===== config.mk =====
export PLATFORM = asap7
export DESIGN_NAME = uart_rx_fifo
export DESIGN_NICKNAME = d
export VERILOG_FILES = /design/src/rtl/uart_pkg.sv /design/src/rtl/sync_fifo.sv /design/src/rtl/uart_rx_fifo.sv
export SDC_FILE = /design/constraint.sdc
export NUM_CORES = 1
export LEC_CHECK = 0
export ABC_CLOCK_PERIOD_IN_PS = 380
export BUFFER_PORTS_ARGS = -buffer_cell BUFx2_ASAP7_75t_R
export CAP_MARGIN = 5
export CORE_ASPECT_RATIO = 0.6
export CORE_UTILIZATION = 25
export CORNER = TC
export CTS_BUF_LIST = BUFx8_ASAP7_75t_R BUFx16f_ASAP7_75t_R
export DETAILED_ROUTE_END_ITERATION = 7
export PLACE_DENSITY = 0.53
export SYNTH_ARGS = -nofsm -noshare
export SYNTH_HDL_FRONTEND = slang
export SYNTH_SLANG_ARGS = --single-unit
export TNS_END_PERCENT = 10

===== constraint.sdc =====
# times in ps, capacitances in fF
create_clock -name clk -period 380 [get_ports clk]
set_clock_uncertainty 10 [all_clocks]
set_input_delay 0 -clock clk [delete_from_list [all_inputs] [get_ports clk]]
set_output_delay 0 -clock clk [all_outputs]
set_load 2 [all_outputs]

===== src/rtl/uart_pkg.sv =====
// Shared types for the UART receive path: FSM state encoding and a
// constant-function width helper used to size counters and pointers.
package uart_pkg;

  typedef enum logic [2:0] {
    IDLE,
    START,
    DATA,
    PARITY,
    STOP,
    BREAK
  } uart_state_t;

  // Number of bits needed to index n items (minimum 1).
  function automatic int clog2(input int n);
    int r;
    r = 1;
    while ((1 << r) < n) r++;
    return r;
  endfunction

endpackage


===== src/rtl/sync_fifo.sv =====
// Single-clock first-word-fall-through FIFO; head word is presented while
// !empty, and a push into a full FIFO is accepted only alongside a pop.
module sync_fifo
  import uart_pkg::*;
#(
  parameter int WIDTH = 8,
  parameter int DEPTH = 8
) (
  input  logic                    clk,
  input  logic                    reset,
  input  logic                    push,
  input  logic [WIDTH-1:0]        wr_data,
  input  logic                    pop,
  output logic [WIDTH-1:0]        rd_data,
  output logic                    empty,
  output logic                    full,
  output logic [clog2(DEPTH):0]   count
);

  localparam int AW = clog2(DEPTH);
  localparam logic [AW:0] DEPTH_W = (AW + 1)'(DEPTH);

  logic [WIDTH-1:0] mem [DEPTH];
  logic [AW-1:0]    wr_ptr;
  logic [AW-1:0]    rd_ptr;
  logic             do_push;
  logic             do_pop;

  assign empty   = (count == '0);
  assign full    = (count == DEPTH_W);
  assign do_pop  = pop & ~empty;
  assign do_push = push & (~full | do_pop);
  assign rd_data = empty ? '0 : mem[rd_ptr];

  always_ff @(posedge clk) begin
    if (do_push) mem[wr_ptr] <= wr_data;
  end

  // Pointers wrap on their own; count is tracked separately so full and
  // empty never need pointer comparison.
  always_ff @(posedge clk) begin
    if (!reset) begin
      wr_ptr <= '0;
      rd_ptr <= '0;
      count  <= '0;
    end else begin
      if (do_push) wr_ptr <= wr_ptr + 1'b1;
      if (do_pop)  rd_ptr <= rd_ptr + 1'b1;
      case ({do_push, do_pop})
        2'b10:   count <= count + 1'b1;
        2'b01:   count <= count - 1'b1;
        default: count <= count;
      endcase
    end
  end

endmodule


===== src/rtl/uart_rx_fifo.sv =====
// Oversampling UART receiver feeding a FWFT FIFO with sticky error flags
// and a level interrupt. Define UART_PARITY_EN to add the parity bit check.
module uart_rx_fifo
  import uart_pkg::*;
#(
  parameter int CLKS_PER_BIT = 16,
  parameter int DATA_BITS    = 8,
  parameter int DEPTH        = 8,
  parameter int IRQ_LEVEL    = 1
`ifdef UART_PARITY_EN
  , parameter bit PARITY_ODD = 1'b0
`endif
) (
  input  logic                   clk,
  input  logic                   reset,
  input  logic                   uart_rx,
  input  logic                   rd_en,
  output logic [DATA_BITS-1:0]   rd_data,
  output logic                   empty,
  output logic                   full,
  output logic [clog2(DEPTH):0]  count,
  output logic                   frame_err,
  output logic                   overrun,
  output logic                   parity_err,
  input  logic                   err_clr,
  output logic                   irq
);

  localparam int CW   = clog2(CLKS_PER_BIT);
  localparam int BW   = clog2(DATA_BITS);
  localparam int CNTW = clog2(DEPTH) + 1;
  localparam logic [CW-1:0]   CNT_LAST = CW'(CLKS_PER_BIT - 1);
  localparam logic [CW-1:0]   CNT_HALF = CW'(CLKS_PER_BIT / 2 - 1);
  localparam logic [BW-1:0]   BIT_LAST = BW'(DATA_BITS - 1);
  localparam logic [CNTW-1:0] IRQ_LVL  = CNTW'(IRQ_LEVEL);

  logic rx_meta, rxs;
  uart_state_t state, state_n;
  logic [CW-1:0] cnt, cnt_n;
  logic [BW-1:0] bit_idx, bit_n;
  logic [DATA_BITS-1:0] shift, shift_n;
  logic push_word, fe_set, ov_set;

  always_ff @(posedge clk) begin
    if (!reset) begin
      rx_meta <= 1'b1;
      rxs     <= 1'b1;
      state   <= IDLE;
      cnt     <= '0;
      bit_idx <= '0;
      shift   <= '0;
    end else begin
      rx_meta <= uart_rx;
      rxs     <= rx_meta;
      state   <= state_n;
      cnt     <= cnt_n;
      bit_idx <= bit_n;
      shift   <= shift_n;
    end
  end

`ifdef UART_PARITY_EN
  logic pe_set;
`endif

  always_comb begin
    state_n   = state;
    cnt_n     = cnt + 1'b1;
    bit_n     = bit_idx;
    shift_n   = shift;
    push_word = 1'b0;
    fe_set    = 1'b0;
`ifdef UART_PARITY_EN
    pe_set    = 1'b0;
`endif
    case (state)
      IDLE: begin
        cnt_n = '0;
        if (!rxs) state_n = START;
      end
      START: begin
        // A start bit that has gone high by mid-bit is a line glitch.
        if (cnt == CNT_HALF) begin
          cnt_n   = '0;
          bit_n   = '0;
          state_n = rxs ? IDLE : DATA;
        end
      end
      DATA: begin
        if (cnt == CNT_LAST) begin
          cnt_n   = '0;
          shift_n = {rxs, shift[DATA_BITS-1:1]};
          bit_n   = bit_idx + 1'b1;
          if (bit_idx == BIT_LAST) begin
`ifdef UART_PARITY_EN
            state_n = PARITY;
`else
            state_n = STOP;
`endif
          end
        end
      end
`ifdef UART_PARITY_EN
      PARITY: begin
        if (cnt == CNT_LAST) begin
          cnt_n   = '0;
          pe_set  = (rxs != ((^shift) ^ PARITY_ODD));
          state_n = STOP;
        end
      end
`endif
      STOP: begin
        if (cnt == CNT_LAST) begin
          cnt_n = '0;
          if (rxs) begin
            push_word = 1'b1;
            state_n   = IDLE;
          end else begin
            fe_set  = 1'b1;
            state_n = BREAK;
          end
        end
      end
      BREAK: begin
        // Hold here until the line returns high so a stuck-low line
        // cannot be mistaken for a stream of start bits.
        cnt_n = '0;
        if (rxs) state_n = IDLE;
      end
      default: begin
        cnt_n   = '0;
        state_n = IDLE;
      end
    endcase
  end

  // A push into a full FIFO survives only if the CPU pops in the same cycle.
  assign ov_set = push_word & full & ~rd_en;

  sync_fifo #(
    .WIDTH (DATA_BITS),
    .DEPTH (DEPTH)
  ) u_fifo (
    .clk     (clk),
    .reset   (reset),
    .push    (push_word),
    .wr_data (shift),
    .pop     (rd_en),
    .rd_data (rd_data),
    .empty   (empty),
    .full    (full),
    .count   (count)
  );

  // Sticky flags: a fresh error in the err_clr cycle wins over the clear.
  always_ff @(posedge clk) begin
    if (!reset) begin
      frame_err <= 1'b0;
      overrun   <= 1'b0;
      irq       <= 1'b0;
    end else begin
      frame_err <= fe_set | (frame_err & ~err_clr);
      overrun   <= ov_set | (overrun & ~err_clr);
      irq       <= (count >= IRQ_LVL) | frame_err | overrun | parity_err;
    end
  end

`ifdef UART_PARITY_EN
  always_ff @(posedge clk) begin
    if (!reset) parity_err <= 1'b0;
    else        parity_err <= pe_set | (parity_err & ~err_clr);
  end
`else
  assign parity_err = 1'b0;
`endif

endmodule


[Yosys cells after proc, flatten, opt, wreduce, memory -nomap -nowiden]
Memory sizes are Yosys's and may differ from the RTL's. A register that Yosys moved wholly into a read port is not among the register bits.
Index checks and enable logic that the tools add are counted.
Word-level totals
  bits in registers: 33
  RAM bits: 64
  bits of input ports: 5
  output and inout bits: 18
  word-level logic and storage cells: 86
  memories: 1
Operators by class
  $add $sub $neg: 6
  magnitude comparators: 1
  equal/unequal tests: 16
  mux-type cells: 27
  bitwise gates (word level): 15
  reduce and logical (&&, ||, !) cells: 8
Memory list
  u_fifo.mem: words 8, bits a word 8, rd ports 1, clocked after memory_dff 1, write ports 1, RTL line sync_fifo.sv:23  | logic [WIDTH-1:0] mem [DEPTH];
Operators by type and width (count)
  $mux W3: 11
  $pmux W4 S2: 2
  $pmux W3 S5: 1
  $ne A2 B2 Y1 const B: 6
  $add A3 B1 Y3 const B: 3
  $eq A3 B3 Y1 const B: 3
  $add A4 B1 Y4 const B: 2
  $eq A4 B4 Y1 const B: 2
  $mux W1: 8
  $mux W4: 2
  $mux W8: 1
  $and A1 B1 Y1: 6
  $pmux W3 S2: 1
  $reduce_and A6 Y1: 1
  $or A1 B1 Y1: 5
  $eq A4 B3 Y1 const B: 1
  $ge A4 B1 Y1 const B: 1
  $logic_not A4 Y1: 1
  $not A1 Y1: 4
  $reduce_bool A2 Y1: 2
  $sub A4 B1 Y4 const B: 1
  $eq A3 B1 Y1 const B: 1
  $eq A3 B2 Y1 const B: 1
  $logic_not A3 Y1: 1
  6 further kinds: 6

[Depth between registers and ports, before layout]
Gate-level depths: netlist of the first run.
  depth in word-level cells: 7
  depth in mapped cells: 9
  mapped depth without buffers: 7

[Hierarchy]
A second synthesis of the first run with hierarchy kept.
Unflattened totals
  cells, all modules: 587
  area total of the unflattened synthesis: 71.019 µm²
Modules (own cells, without submodules)
  sync_fifo: instances 1, cells each 451, area an instance 54.617 µm², seq. area each 22.453 µm²
  uart_rx_fifo: instances 1, cells each 136, area an instance 16.402 µm², seq. area each 6.707 µm²

[Worst setup path before layout of the first run]
OpenSTA, ideal clock, no wires.
  path type: register to register
  from: register cnt[0]
  to: memory u_fifo.mem[3][7]
  setup time: 19.3 ps
  data arrival time: 312.5 ps
  required time: 350.7 ps
  setup slack: 38.2 ps
  cell stages (with the launch flop): 9
  path buffers: 3
  period minus slack after synthesis: 341.8 ps
  path through: DFFHQNx1 > OR4x1 > OR4x1 > BUFx6f > OR5x1 > BUFx6f > BUFx12f > NAND2x2 > OA21x2
Between the ends
  longest elaborated chain between the ends: 6
RTL lines
  from (decl): RTL line uart_rx_fifo.sv:39  | logic [CW-1:0] cnt, cnt_n;
  from (signal assigned): RTL line uart_rx_fifo.sv:56  | cnt <= cnt_n;
  $eq A4 B4 Y1: RTL line uart_rx_fifo.sv:113  | if (cnt == CNT_LAST) begin
  $mux W1: RTL line uart_rx_fifo.sv:113
  $mux W1: RTL line uart_rx_fifo.sv:76  | case (state)
  $and A1 B1 Y1: RTL line sync_fifo.sv:32  | assign do_push = push & (~full | do_pop);
  $mux W1: RTL line sync_fifo.sv:36  | if (do_push) mem[wr_ptr] <= wr_data;
  $mux W1 (implied by the code): RTL line sync_fifo.sv:36
  to (decl): RTL line sync_fifo.sv:23
Every way passes these cells.

==> results of run 1 <==
-- layout make-up --
cell class              count  share of cell area (%)
well taps                  94                    3.59
multi-input cells         345                    45.2
clock inverters             3                   0.286
repair buffers             51                    5.36
clock buffers              13                    3.55
tie cells                   1                  0.0573
flip-flops and latches    100                    38.2
inverters                  66                    3.80
-- state kept, by name, summed over array words and instances, names as in the netlist, named ones only --
register	count
u_fifo.mem	64
shift	8
cnt	4
u_fifo.count	4
bit_idx	3
state	3
u_fifo.rd_ptr	3
u_fifo.wr_ptr	3
frame_err	1
irq	1
overrun	1
rx_meta	1
rxs	1
-- how the worst max path moves through the flow --
stage / cells past startpoint / to / slack, ps
3_5_place_dp: 6 / u_fifo.mem[3][5] / 33
3_3_place_gp: 6 / u_fifo.mem[2][2] / 33
6_report: 5 / rd_data[4] / 14
4_1_cts: 6 / rd_data[4] / 28
2_1_floorplan: 8 / u_fifo.mem[3][7] / 38
5_1_grt: 6 / rd_data[7] / 7
-- layout by cell type (no fill, tap or decap), drive strengths merged, types with 8 or more instances in the layout --
master  Yosys  final
NAND2     110    110
DFFHQN    100    100
INV        66     69
OA21       68     68
BUF        39     64
OA211      44     44
AND3       24     24
OR3        22     22
AO21       12     12
AND2        8      8
NOR2        8      8
-- synth_stat cells --
master and number:
AOI211x1 2, AND5x1 3, TIELOx1 1, NAND2x2 2, OAI22x1 1, OR4x2 1
NAND2x1 108, AND3x1 23, BUFx6f 7, AO21x1 12, OA211x2 44, OR2x2 2
NOR2x1 8, XNOR2x2 2, INVx1 65, OR4x1 6, OAI21x1 6, AND4x2 1
XOR2x2 5, AND4x1 5, AND2x2 8, AND3x4 1, BUFx3 4, OR5x1 7
BUFx2 24, OR3x1 22, OA21x2 68, INVx2 1, AOI22x1 1, DFFHQNx1 100
NOR3x1 2, BUFx12f 4, AO221x2 1, AOI21x1 4
-- stage by stage --
step,util [%],hold WS [ps],setup WS [ps],std cells,power (W)
floorplan,-,0.124,38.2,551,0.000569
global placement,26.4,16.8,32.8,645,0.000607
detailed placement,26.4,16.8,32.7,645,0.000608
CTS,27.8,0.931,27.5,673,0.000861
global route,27.8,3.62,7.20,673,0.000881
finish,27.8,3.54,13.7,673,0.000855
-- power by group through the flow --
stage               logic (W)  clock network (W)  registers (W)
floorplan            0.000216                  0       0.000353
global placement     0.000244                  0       0.000363
detailed placement   0.000244                  0       0.000363
CTS                  0.000247           0.000262       0.000351
global route         0.000259           0.000270       0.000352
finish               0.000246           0.000258       0.000351
-- cells by family (layout without fill, tap and decap cells) --
group,after synthesis,in the layout,share of synthesized area [%]
AO/OA/AOI/OAI,139,139,21.3
other,1,1,0.0618
flip-flops,100,100,41.2
AND/OR/NAND/NOR,199,199,25.8
XOR/XNOR,7,7,1.59
buffers and inverters,105,133,9.99
-- worst max-delay path, cell delays in order, from the launching register on --
cell and delay [ps]:
DFFHQNx2 95, BUFx10 50, OA211x2 54, OR3x1 32, AND3x1 20, BUFx2 23
-- per-layer routing --
layer	wire, um	share of wire, %
M2	659	49
M3	591	44
M4	76	5.6
M5	27	2.0
M6	0	0
M7	0	0
==> flow_summary.yaml, run 1 <==
run_status:
  outcome: "finished clean"
setup_path:
  path_class: "reg -> out"
  worstReg2RegStart: "cnt[2]"
  start_kind: "register"
  rr_worst_depth: 6
  crit_required_ps: 370
  worstPathMaxFanout: 48
  r2r_end: "u_fifo.mem[3][5]"
  endpoint_kind: "primary output"
  r2r_slack_ps: 31
  cp.arrival_ps: 356
sta:
  worst_pin_slew_ps: 106
  setup_viol: 0
  setup-tns-final_ps: 0
  period_needed_ps: 366
  worst_slew_margin_rel_pct: 66.9
  hold_violations: 0
  drv_slew: 0
  timing.final.crit_share_pct: 96.4
  grt_setup_unrepaired: "false"
  max_clock_freq_mhz: 2730
die:
  fp.coreArea_um2: 275
  die_area_um2: 357
  io_pins: 23
  start_util_pct: 25.8
  chipWidth_um: 23.7
  fp.dieH_um: 15.0
  row_count: 47
logic_synthesis:
  synth_cell_types: 34
  synth.largest_area_cell: "DFFHQNx1"
  ys_seq_area_share_pct: 41.2
  yosys_warnings: 1
  synth_nets: 556
  syn_area_um2: 70.8
  synth_top_area_share_pct: 41.2
  ys_ff_latch: 100
  syn-instance-count: 551
  syn_area_per_cell_um2: 0.128
  synth.area.top_cells: "DFFHQNx1, NAND2x1, OA21x2"
global_routing:
  first_global_vias: 4282
  grt_overflow: 0
  use_m2_pct: 12.4
  grt_usage_pct: 4.69
  grt_use_m4_pct: 1.40
  grt_max_degree: 49
  grt_first_pass_wirelength_mm: 2.15
  m3_usage_pct: 8.20
  top_usage_layer: "M2"
clocking:
  cts_root_buffer: "BUFx8"
  cts_made_buffers: 9
  post-cts-setup-buffers: 0
  ctsHoldBuffers: 12
  clk_latency_ps: 56
  cts_htree_levels: 3
  cts_buffer_depth: 2
  clkTransAtPathRegs_ps: 18
  ctsResizeCount: 0
  clkSinkCount: 100
  cts_tree: "built"
route:
  wl_per_cell_um: 2.01
  vias_per_cell: 7.07
  drc: 0
  ant_nets: 0
  drt_iter0_drc: 109
  dr.pass1.iters: 3
  vias: 4757
  wl_mm: 1.35
pwr:
  power.density_nw_per_um2: 11200
  switchingPower_w: 0.000260
  p_comb_share_pct: 28.8
  internal-power_w: 0.000595
  ir_drop_mv: 2.95
  swShare_pct: 30.4
  power_frac_clock_pct: 30.2
  p_leak_nw: 78.0
  pwr-share-seq_pct: 41.0
cells_and_area:
  n_antenna_cell: 0
  fin_nets: 579
  finalInstanceArea_um2: 76.4
  seqCellArea_um2: 29.2
  drive_gt1_share_pct: 35.1
  fillers: 1204
  syn_to_final_growth_pct: 7.93
  multi_input_area_um2: 34.5
worst_hold_path:
  worstHoldPathCells: 6
  holdPathEnd: "u_fifo.count[2]"
  worstHoldStart: "rd_en"
  min_path_type: "in -> reg"
place:
  placed_area_um2: 72.6
  dp_hpwl_um: 923
  gp_congestion: 0.530
  numPortBuffers: 21
flow_run:
  maxCapViolations: 0
No activity file was read; power rests on OpenSTA's default activity.
==> run 2: changes to the inputs <==
--- a/config.mk
+++ b/config.mk
@@ -5,7 +5,7 @@
 export SDC_FILE = /design/constraint.sdc
 export NUM_CORES = 1
 export LEC_CHECK = 0
-export ABC_CLOCK_PERIOD_IN_PS = 380
+export ABC_CLOCK_PERIOD_IN_PS = 399
 export BUFFER_PORTS_ARGS = -buffer_cell BUFx2_ASAP7_75t_R
 export CAP_MARGIN = 5
 export CORE_ASPECT_RATIO = 0.6
==> constraint.sdc (replaced) <==
# times in ps, capacitances in fF
create_clock -name clk -period 399 [get_ports clk]
set_clock_uncertainty 10 [all_clocks]
set_input_delay 0 -clock clk [delete_from_list [all_inputs] [get_ports clk]]
set_output_delay 0 -clock clk [all_outputs]
set_load 2 [all_outputs]
==> flow_summary.yaml, run 2 (synthesis results as in run 1) <==
sta:
  hold_violations: 0
  grt_setup_unrepaired: "false"
  timing.final.crit_share_pct: 91.2
  worst_pin_slew_ps: 125
  setup_slack_ps: 35.3
  max_clock_freq_mhz: 2750
  period_needed_ps: 364
  hold_slack_ps: 3.66
  drv_slew: 0
  worst_slew_margin_rel_pct: 60.9
  setup_viol: 0
  setup-tns-final_ps: 0
place:
  dp_hpwl_um: 923
  place_ws_ps: 44.2
  gp_congestion: 0.535
  numPortBuffers: 21
route:
  vias_per_cell: 7.03
  drt_iter0_drc: 89
  wl_mm: 1.34
  ant_nets: 0
  drc: 0
  vias: 4713
  wl_per_cell_um: 1.99
  drt-m2-wl_um: 649
  dr.pass1.iters: 4
  m4_length_um: 76
  wl_m3_um: 580
pwr:
  pwr-share-seq_pct: 44.1
  internal-power_w: 0.000509
  finalPower_w: 0.000758
  ir_drop_mv: 3.09
  p_comb_share_pct: 30.8
  power_frac_clock_pct: 25.1
  p_leak_nw: 76.1
  power.density_nw_per_um2: 10100
  switchingPower_w: 0.000249
  swShare_pct: 32.8
clocking:
  cts_buffer_depth: 2
  cts_root_buffer: "BUFx8"
  post-cts-setup-buffers: 0
  cts_tree: "built"
  clkTransAtPathRegs_ps: 21
  clkSinkCount: 100
  clk_latency_ps: 57
  ctsResizeCount: 0
  cts_htree_levels: 3
  cts_made_buffers: 9
global_routing:
  grt_first_pass_wirelength_mm: 2.12
  grt_overflow: 0
  grt_usage_pct: 4.66
  first_global_vias: 4204
  grt_max_degree: 54
cells_and_area:
  mostFrequentLayoutCell: "NAND2x1"
  layout_common_cells: "NAND2x1, DFFHQNx1, OA21x2"
  fillers: 1227
  n_antenna_cell: 0
  drive_gt1_share_pct: 34.7
  syn_to_final_growth_pct: 6.41
  max_flop_register: "u_fifo.mem"
  largest_reg_flops: 64
  fin_nets: 577
  reg_top3: "u_fifo.mem (64), shift (8)"
setup_path:
  rr_worst_depth: 6
  path_class: "reg -> out"
  start_kind: "register"
  worstPathMaxFanout: 53
  crit_required_ps: 389
  endpoint_kind: "primary output"
  cp.arrival_ps: 354
  worstReg2RegStart: "cnt[1]"
die:
  row_count: 47
  chipWidth_um: 23.7
  start_util_pct: 25.8
  fp.dieH_um: 15.0
  io_pins: 23
  die_area_um2: 357
  fp.coreArea_um2: 275
flow_run:
  maxCapViolations: 0
run_status:
  outcome: "finished clean"
worst_hold_path:
  worstHoldPathCells: 5
  min_path_type: "in -> reg"
  worstHoldStart: "uart_rx"
==> run 2: cell count changes in the layout (fill, tap and decap cells not counted), sizes merged <==
| cell | before | now |
|---|---|---|
| BUF | 64 | 58 |
| INV | 69 | 72 |
==> run 2: path summary, 6_finish.rpt <==
kind                      end  slack [ps]
max reg2reg  u_fifo.mem[3][5]          41
min                   rx_meta           4
max                rd_data[7]          35
min reg2reg               rxs          37
==> run 2: per-layer routing <==
metal  GRT usage [%]  vias up  part of all wire [%]
M5              1.00        0                   2.2
M6                 0        0                     0
M1                 -     1883                     -
M2              12.4     2598                    49
M7                 0        -                     0
M4              1.60       31                   5.7
M3              7.88      201                    43
==> run 2: timing repair <==
item / CTS / global route
hold buffers: 12 / 0
endpoints found under the setup margin: 0 / 0
endpoints found under the hold margin: 18 / 0
==> run 2: cell type report <==
| cell class | instances | area, um2 | share of cell area [%] |
|---|---|---|---|
| clock buffers | 9 | 1.57 | 2.09 |
| tie cells | 1 | 0.0437 | 0.0581 |
| repair buffers | 49 | 3.86 | 5.13 |
| flip-flops and latches | 100 | 29.2 | 38.7 |
| clock inverters | 6 | 0.510 | 0.678 |
| well taps | 94 | 2.74 | 3.64 |
| multi-input cells | 345 | 34.5 | 45.8 |
| inverters | 66 | 2.90 | 3.85 |
==> run 2: power by group through the flow <==
stage / clock network, W / logic, W / registers (W)
floorplan: 0 / 0.000206 / 0.000336
global placement: 0 / 0.000229 / 0.000346
detailed placement: 0 / 0.000231 / 0.000347
CTS: 0.000196 / 0.000233 / 0.000335
global route: 0.000204 / 0.000244 / 0.000336
finish: 0.000191 / 0.000233 / 0.000335
==> run 2: critical path, stage by stage, from the launching register on <==
cell	delay, ps
DFFHQNx2	90
BUFx6f	42
OA211x2	59
OR3x1	32
AND3x1	21
BUFx2	23
==> run 2: through the flow <==
step / util, % / instances / cell area [um2]
6_report: 27.4 / 670 / 75.3
5_1_grt: 27.4 / 670 / 75.3
4_1_cts: 27.4 / 670 / 75.3
3_5_place_dp: 26.3 / 643 / 72.4
3_3_place_gp: 26.3 / 643 / 72.4
2_1_floorplan: - / 551 / 70.8
